## config.mk

```make
export PLATFORM = asap7
export DESIGN_NAME = lru_replacement_unit_flat
export DESIGN_NICKNAME = d
export VERILOG_FILES = /design/src/rtl/lru_replacement_unit_pkg.sv /design/src/rtl/lru_replacement_unit_if.sv /design/src/rtl/lru_replacement_unit_set_state.sv /design/src/rtl/lru_replacement_unit.sv /design/src/flat_wrapper.sv
export SDC_FILE = /design/constraint.sdc
export NUM_CORES = 2
export LEC_CHECK = 0
export ABC_CLOCK_PERIOD_IN_PS = 460
export BUFFER_PORTS_ARGS = -buffer_cell BUFx2_ASAP7_75t_R
export CORE_MARGIN = 1
export CORE_UTILIZATION = 55
export CORNER = WC
export CTS_CLUSTER_SIZE = 40
export DETAILED_ROUTE_END_ITERATION = 10
export PLACE_DENSITY = 0.76
export SYNTH_ARGS = -nofsm -noshare
export SYNTH_HDL_FRONTEND = slang
export SYNTH_HIERARCHICAL = 1
export SYNTH_MINIMUM_KEEP_SIZE = 0
export SYNTH_SLANG_ARGS = --single-unit
```

## constraint.sdc

```tcl
# times in ps, capacitances in fF
create_clock -name clock -period 460 [get_ports clock]
set_input_delay 46 -clock clock [delete_from_list [all_inputs] [get_ports clock]]
set_output_delay 46 -clock clock [all_outputs]
set_load 1 [all_outputs]
```

## src/rtl/lru_replacement_unit_pkg.sv

```systemverilog
// Shared types and age-update functions for the per-set true-LRU tracker.
// Each set keeps a permutation of ages. Age 0 is the MRU way and LRU_WAYS-1 is the LRU way.
package lru_replacement_pkg;

  localparam int LRU_SA   = 2;
  localparam int LRU_WAYS = 1 << LRU_SA;

  typedef logic [LRU_SA-1:0]   way_t;
  // ages[i] holds the age of way i
  typedef way_t [LRU_WAYS-1:0] ages_t;

  localparam way_t LRU_AGE = way_t'(LRU_WAYS - 1);

  function automatic ages_t reset_ages();
    ages_t a;
    for (int i = 0; i < LRU_WAYS; i++) begin
      a[i] = way_t'(i);
    end
    return a;
  endfunction

  localparam ages_t RESET_AGES = reset_ages();

  function automatic ages_t access_update(ages_t ages, way_t way);
    ages_t n;
    way_t  old_age;
    old_age = ages[way];
    for (int i = 0; i < LRU_WAYS; i++) begin
      if (way_t'(i) == way) begin
        n[i] = '0;
      end else if (ages[i] < old_age) begin
        n[i] = ages[i] + 1'b1;
      end else begin
        n[i] = ages[i];
      end
    end
    return n;
  endfunction

  function automatic ages_t demote_update(ages_t ages, way_t way);
    ages_t n;
    way_t  old_age;
    old_age = ages[way];
    for (int i = 0; i < LRU_WAYS; i++) begin
      if (way_t'(i) == way) begin
        n[i] = LRU_AGE;
      end else if (ages[i] > old_age) begin
        n[i] = ages[i] - 1'b1;
      end else begin
        n[i] = ages[i];
      end
    end
    return n;
  endfunction

  function automatic way_t lru_way(ages_t ages);
    way_t w;
    w = '0;
    for (int i = 0; i < LRU_WAYS; i++) begin
      if (ages[i] == LRU_AGE) begin
        w = way_t'(i);
      end
    end
    return w;
  endfunction

  function automatic logic is_permutation(ages_t ages);
    logic [LRU_WAYS-1:0] seen;
    seen = '0;
    for (int i = 0; i < LRU_WAYS; i++) begin
      seen[ages[i]] = 1'b1;
    end
    return &seen;
  endfunction

endpackage

```

## src/rtl/lru_replacement_unit_if.sv

```systemverilog
// Event and lookup bundle between the cache unit or controller and the LRU tracker.
// The master modport drives events and lookups. The slave modport belongs to the tracker.
interface lru_replacement_unit_if #(
  parameter int INDEX_WIDTH       = 6,
  parameter int SET_ASSOCIATIVITY = 2
);
  logic                         accessEnable;
  logic [INDEX_WIDTH-1:0]       accessIndex;
  logic [SET_ASSOCIATIVITY-1:0] accessWay;
  logic                         invalidateEnable;
  logic [INDEX_WIDTH-1:0]       invalidateIndex;
  logic [SET_ASSOCIATIVITY-1:0] invalidateWay;
  logic [INDEX_WIDTH-1:0]       lookupIndex;
  logic [SET_ASSOCIATIVITY-1:0] victimWay;

  modport master (
    output accessEnable, accessIndex, accessWay,
    output invalidateEnable, invalidateIndex, invalidateWay,
    output lookupIndex,
    input  victimWay
  );

  modport slave (
    input  accessEnable, accessIndex, accessWay,
    input  invalidateEnable, invalidateIndex, invalidateWay,
    input  lookupIndex,
    output victimWay
  );
endinterface

```

## src/rtl/lru_replacement_unit_set_state.sv

```systemverilog
// Age state of one set, with access and invalidate updates and the LRU-way decode.
// If LRU_INVALIDATE_DEMOTE_EN is defined, invalidates demote the way to LRU. Otherwise they are ignored.
module lru_set_state
  import lru_replacement_pkg::*;
(
  input  logic clock,
  input  logic reset,
  input  logic access_en,
  input  way_t access_way,
  input  logic invalidate_en,
  input  way_t invalidate_way,
  output way_t victim_way
);

  ages_t ages_reg;
  ages_t ages_next;

  // An access has priority, so a same-set invalidate in that cycle is dropped
  always_comb begin
    ages_next = ages_reg;
    if (access_en) begin
      ages_next = access_update(ages_reg, access_way);
    end
`ifdef LRU_INVALIDATE_DEMOTE_EN
    else if (invalidate_en) begin
      ages_next = demote_update(ages_reg, invalidate_way);
    end
`endif
  end

`ifndef LRU_INVALIDATE_DEMOTE_EN
  logic unused_invalidate;
  assign unused_invalidate = invalidate_en ^ (^invalidate_way);
`endif

  always_ff @(posedge clock or posedge reset) begin
    if (reset) begin
      ages_reg <= RESET_AGES;
    end else begin
      ages_reg <= ages_next;
    end
  end

  assign victim_way = lru_way(ages_reg);

  ages_perm_a: assert property (@(posedge clock) disable iff (reset) is_permutation(ages_reg));

endmodule

```

## src/rtl/lru_replacement_unit.sv

```systemverilog
// Per-set true-LRU tracker. Each set has one age permutation, and victimWay is the LRU way of lookupIndex.
// The optional feature LRU_INVALIDATE_DEMOTE_EN demotes invalidated ways to LRU.
module lru_replacement_unit
  import lru_replacement_pkg::*;
#(
  parameter int INDEX_WIDTH       = 6,
  parameter int SET_ASSOCIATIVITY = LRU_SA
) (
  input logic                  clock,
  input logic                  reset,
  lru_replacement_unit_if.slave bus
);

  localparam int SETS = 1 << INDEX_WIDTH;

  logic [SET_ASSOCIATIVITY-1:0] victim_ways [SETS];

  generate
    for (genvar gi = 0; gi < SETS; gi++) begin : g_set
      logic access_hit;
      logic invalidate_hit;

      assign access_hit     = bus.accessEnable     && (bus.accessIndex     == INDEX_WIDTH'(gi));
      assign invalidate_hit = bus.invalidateEnable && (bus.invalidateIndex == INDEX_WIDTH'(gi));

      lru_set_state u_set (
        .clock          (clock),
        .reset          (reset),
        .access_en      (access_hit),
        .access_way     (bus.accessWay),
        .invalidate_en  (invalidate_hit),
        .invalidate_way (bus.invalidateWay),
        .victim_way     (victim_ways[gi])
      );
    end
  endgenerate

  // The victim is decoded from registered state only, with no bypass of this cycle's events
  assign bus.victimWay = victim_ways[bus.lookupIndex];

endmodule

```

## src/flat_wrapper.sv

```systemverilog
// flat-port wrapper written by rule: the top's interface ports become plain ports
module lru_replacement_unit_flat import lru_replacement_pkg::*;
#(
  parameter int INDEX_WIDTH       = 6,
  parameter int SET_ASSOCIATIVITY = LRU_SA
)
  (clock, reset, bus_accessEnable, bus_accessIndex, bus_accessWay, bus_invalidateEnable, bus_invalidateIndex, bus_invalidateWay, bus_lookupIndex, bus_victimWay);
  lru_replacement_unit_if #(.INDEX_WIDTH(INDEX_WIDTH), .SET_ASSOCIATIVITY(SET_ASSOCIATIVITY)) bus_i ();
  input logic clock;
  input logic reset;
  input wire logic [$bits(bus_i.accessEnable)-1:0] bus_accessEnable;
  input wire logic [$bits(bus_i.accessIndex)-1:0] bus_accessIndex;
  input wire logic [$bits(bus_i.accessWay)-1:0] bus_accessWay;
  input wire logic [$bits(bus_i.invalidateEnable)-1:0] bus_invalidateEnable;
  input wire logic [$bits(bus_i.invalidateIndex)-1:0] bus_invalidateIndex;
  input wire logic [$bits(bus_i.invalidateWay)-1:0] bus_invalidateWay;
  input wire logic [$bits(bus_i.lookupIndex)-1:0] bus_lookupIndex;
  output wire logic [$bits(bus_i.victimWay)-1:0] bus_victimWay;
  assign bus_i.accessEnable = bus_accessEnable;
  assign bus_i.accessIndex = bus_accessIndex;
  assign bus_i.accessWay = bus_accessWay;
  assign bus_i.invalidateEnable = bus_invalidateEnable;
  assign bus_i.invalidateIndex = bus_invalidateIndex;
  assign bus_i.invalidateWay = bus_invalidateWay;
  assign bus_i.lookupIndex = bus_lookupIndex;
  assign bus_victimWay = bus_i.victimWay;
  lru_replacement_unit #(.INDEX_WIDTH(INDEX_WIDTH), .SET_ASSOCIATIVITY(SET_ASSOCIATIVITY)) u_core (.clock(clock), .reset(reset), .bus(bus_i));
endmodule
```

# Yosys cells after proc, flatten, opt, wreduce, memory -nomap -nowiden
# Index checks and enable logic that the tools add are counted.
[op_classes]
n_shift = 0
order_cmp = 258
div = 0
bitwise_logic = 1
n_mux = 835
n_eq_ne = 258
addsub = 256
n_mul = 0
reduce_logical = 578
[op_table]
columns = ["cell", "n"]
rows = [
  ["2-to-1 mux 2 bit", 706],
  ["adder 2 x 1 -> 2 bit, second input constant", 256],
  ["< comparator 2 bit", 256],
  ["AND reduction 2 bit", 256],
  ["nonzero test 2 bit", 256],
  ["equality test 2 bit, second input constant", 192],
  ["binary-select mux 2 bit (select 2 bit)", 64],
  ["equality test 6 bit, second input constant", 32],
  ["equality test 6 x 5 -> 1 bit, second input constant", 16],
  ["logical AND 1 bit", 64],
  ["2-to-1 mux 1 bit", 64],
  ["equality test 6 x 4 -> 1 bit, second input constant", 8],
  ["equality test 6 x 3 -> 1 bit, second input constant", 4],
  ["binary-select mux 2 bit (select 6 bit)", 1],
  ["equality test 6 x 2 -> 1 bit, second input constant", 2],
  ["greater-or-equal comparator 7 bit, second input constant", 1],
  ["inverter 6 -> 7 bit", 1],
  ["equality test 6 x 1 -> 1 bit, second input constant", 1],
  ["zero test 6 bit", 1],
  ["equality test 2 bit, first input constant", 2],
  ["< comparator 2 x 3 -> 1 bit, second input constant", 1],
  ["equality test 1 x 2 -> 1 bit, first input constant", 1],
  ["zero test 2 bit", 1],
]
[totals]
ff_bits = 512
output_inout_bits = 2
word_cells = 2442
rom_bits = 0
latch_bits = 0
mem_bits_rw = 0
inputBits = 26
mem_count = 0

# Depth between registers and ports, before layout
[logic_depth]
depth_word = 7
mapped_depth = 10
ltp_nobuf = 8

# Cells and area by module
# Netlist, hierarchy kept.
[by_module_without_submodules]
columns = ["module", "seq_area_each_um2", "n_inst", "area_per_inst_um2", "cells_per_inst"]
rows = [
  ["lru_set_state", 3.033, 64, 8.938, 70],
  ["lru_replacement_unit", 0.000, 1, 39.453, 447],
]

# Worst setup path after synthesis
# No wires, ideal clock.
[synth_path]
path_type = "flip-flop to output port"
from = "register u_core/g_set[25].u_set/ages_reg[7] (netlist name)"
to = "output bus_victimWay[0]"
path_stages_with_launch = 11
path_slack_ps = -49.4
n_path_buf = 2
t_required_ps = 414.0
t_arrival_ps = 463.4
path_cell_list = "DFFASRHQNx1 > INVx1 > AO32x1 > BUFx2 > NAND2x1 > OA211x2 > OR3x1 > AO33x2 > AOI221x1 > AO32x1 > BUFx3"
[synth_lines]
columns = ["item", "line_no", "text"]
rows = [
  ["start: declaration", "lru_replacement_unit_set_state.sv:15", "ages_t ages_reg;"],
  ["start signal: assignment", "lru_replacement_unit_set_state.sv:40", "ages_reg <= ages_next;"],
  ["end: declaration", "flat_wrapper.sv:18", "output wire logic [$bits(bus_i.victimWay)-1:0] bus_victimWay;"],
]

==> impl_metrics.csv <==
group,metric,value,unit
outcome,status,"complete, but fails checks",
outcome,violations,"setup timing",
grt,grt-ovfl-total,0,
cts,htree_levels,2,
worst_setup_path,critical_path.endpoint_type,"output port",
worst_setup_path,cp.required,414,ps
worst_setup_path,worst-path-max-fanout,2,
power_and_ir_drop,p_per_area,3321,mW/mm2
drt,antenna_left,0,
cts,cts.clk_slew.worst_paths,20,ps
worst_setup_path,slowest_stage,"DFFASRHQNx1",
cts,cts-root-buf,"BUFx8",
placed_design,dpl-instance-area,677.4,um2
yosys,syn_area,603.2,um2
timing,finalSetupViolations,2,
drt,dr.pass1.iters,4,
placed_design,hpwl,10240,um
final_layout,fin_cells,6304,
drt,wl_m3,6893,um
final_layout,area_growth,14.62,%
drt,first_iter_violations,1711,
power_and_ir_drop,max-vdd-ir-drop,2.556,mV
floorplan,start_util,0.5541,
power_and_ir_drop,power_leakage,8.356,uW
floorplan,die_area,0.001233,mm2
grt,grt_first_pass_wirelength,21580,um
cts,numCtsBuffers,34,
flow_run,max_cap_viol_count,0,
final_layout,fin_area,691.4,um2
cts,clk_latency,136,ps
drt,vias_per_cell,7.995,
timing,post-route-period-util,1.471,
grt,grt_max_degree,48,
floorplan,fp-row-count,122,
placed_design,port_buffers,18,
timing,finalMaxSlewViolations,0,
timing,worstMarginPinSlew,198.9,ps
timing,min_period,676.5,ps
power_and_ir_drop,netSwitchingFraction,0.3493,
final_layout,drive_above_1_share,0.3991,
power_and_ir_drop,p_int,1486,uW
drt,routed_wl,13650,um
timing,skew,12.06,ps
grt,grt_pass1_vias,43840,
worst_setup_path,crit_type,"reg2out",
timing,setup_ws,-216.5,ps
power_and_ir_drop,switchingPower,801.9,uW
timing,rsz0062_at_grt,"yes",
cts,cts_tree,"done",
worst_setup_path,worstPathArrival,631,ps
worst_setup_path,path_cells,"OR2x2 > OAI21x1 > NAND2x1 > OA211x2 > OR3x1 > AO33x2 > AOI221x1 > AO32x1 > BUFx3",
drt,num_vias,50400,
worst_setup_path,r2r-start,"u_core/g_set[9].u_set/ages_reg[7]",
min_path,hp-class,"in2async",
final_layout,fillers,5633,
placed_design,post-place-cells,6244,
drt,routedWlPerCell,2.165,um
yosys,syn_inst,4830,
yosys,synth.avg_cell_area,0.1249,um2
final_layout,nets,6003,
drt,drt-m2-wl,4766,um
timing,hold_violations,0,
final_layout,multi_input_area,345.1,um2
grt,grtUsageTotal,0.1296,
power_and_ir_drop,combPwrFrac,0.302,
timing,fmax,1.478,GHz
worst_setup_path,slowest_delay,93,ps
floorplan,die_w,35.12,um
worst_setup_path,critPathLaunch,"u_core/g_set[13].u_set/ages_reg[4]",
worst_setup_path,worstSetupStartpointType,"register",
floorplan,pin_count,28,
power_and_ir_drop,clkPwrFrac,0.365,
power_and_ir_drop,sequentialPowerShare,0.333,
yosys,synth_warnings,97,
placed_design,gp_congestion,0.6088,
drt,wl_m4,1771,um
drt,drc_errors,0,
floorplan,coreArea,0.001089,mm2
cts,cts_buffer_depth,3,
floorplan,die_h,35.12,um
timing,slew_headroom,0.3784,
final_layout,largest_reg_flops,512,
final_layout,seq_area,194.1,um2
final_layout,antenna_cells,0,
cts,clock_sinks,512,
==> metrics by stage <==
step                TNS [ps]  setup slack, ps  power (uW)    util  hold WS, ps
finish                -426.1           -216.5        2296  0.6351        23.48
global route          -464.2           -234.1        2370  0.6351        18.00
CTS                   -434.2           -217.1        2296  0.6351        11.25
detailed placement    -276.9           -64.77        1460  0.6223        120.9
global placement      -243.7           -68.13        1453  0.6223        120.2
floorplan             -49.81           -39.46        1280       -        48.07
==> final timing paths <==
check / slack [ps] / cells past startpoint / endpoint
worst max-delay path: -216 / 9 / bus_victimWay[1]
worst min-delay path: 23 / 2 / u_core/g_set[9].u_set/ages_reg[0]
worst max register to register: 49 / 7 / u_core/g_set[9].u_set/ages_reg[4]
worst min register to register: 121 / 2 / u_core/g_set[48].u_set/ages_reg[0]
max in group asynchronous: 266 / 3 / u_core/g_set[48].u_set/ages_reg[5]
min in group clock: 39 / 4 / u_core/g_set[8].u_set/ages_reg[1]
==> repair_timing <==
item,CTS,global route
hold buffers,1,0
resized for setup,2,0
endpoints found under the setup margin,2,2
setup buffers,2,0
pin swaps,0,1
hold endpoints to repair,1,0
==> layout by cell type (no fill, tap or decap), types with 2 or more instances in the layout <==
cell type    count
AND2x2         219
AND3x1         300
AND4x1           9
AO21x1         128
AO32x1          66
AO33x2           9
AOI21x1        258
AOI221x1         2
AOI22x1          2
BUFx10           2
BUFx16f         32
BUFx2          792
BUFx3           27
BUFx4            2
BUFx5            5
BUFx6f          67
BUFx8           12
DFFASRHQNx1    512
INVx1          813
INVx2           12
INVx3            7
NAND2x1        591
NOR2x1         199
OA211x2        498
OA21x2         194
OA222x2        256
OA22x2         128
OAI21x1         65
OR2x2           64
OR2x6           64
OR3x1          138
OR4x1            9
TIEHIx1        512
==> power by group through the flow <==
stage                     Clock (uW)  Sequential [uW]  Combinational, uW
after global routing             877              768                724
final                            838              764                694
after floorplan                    0              801                479
after CTS                        846              764                686
after global placement             0              776                678
after detailed placement           0              777                683
==> final cells by class <==
cell class / count / share of cell area
clock buffer: 48 / 0.01839
multi-input combinational: 3199 / 0.4992
clock inverter: 9 / 0.001476
tie: 512 / 0.03239
sequential: 512 / 0.2807
timing repair buffer: 891 / 0.1023
tap: 306 / 0.01291
inverter: 827 / 0.05266
==> worst max-delay path, delay by kind of cell (launching register included) <==
| kind | cells | cell delay, ps |
|---|---|---|
| AOI/OAI and AO/OA | 5 | 245 |
| buffers and inverters | 1 | 38 |
| DFF | 1 | 93 |
| and+or+nand+nor | 3 | 117 |
==> per-layer routing <==
metal  track usage  part of all wire  vias to the layer above
M1               -                 -                    18810
M2          0.3198              0.35                    27490
M3          0.2711              0.50                     3906
M4         0.02412              0.13                      191
M5         0.01612             0.016                        5
M6               0           0.00044                        0
M7               0                 0                        -
(Power assumes the default switching activity.)
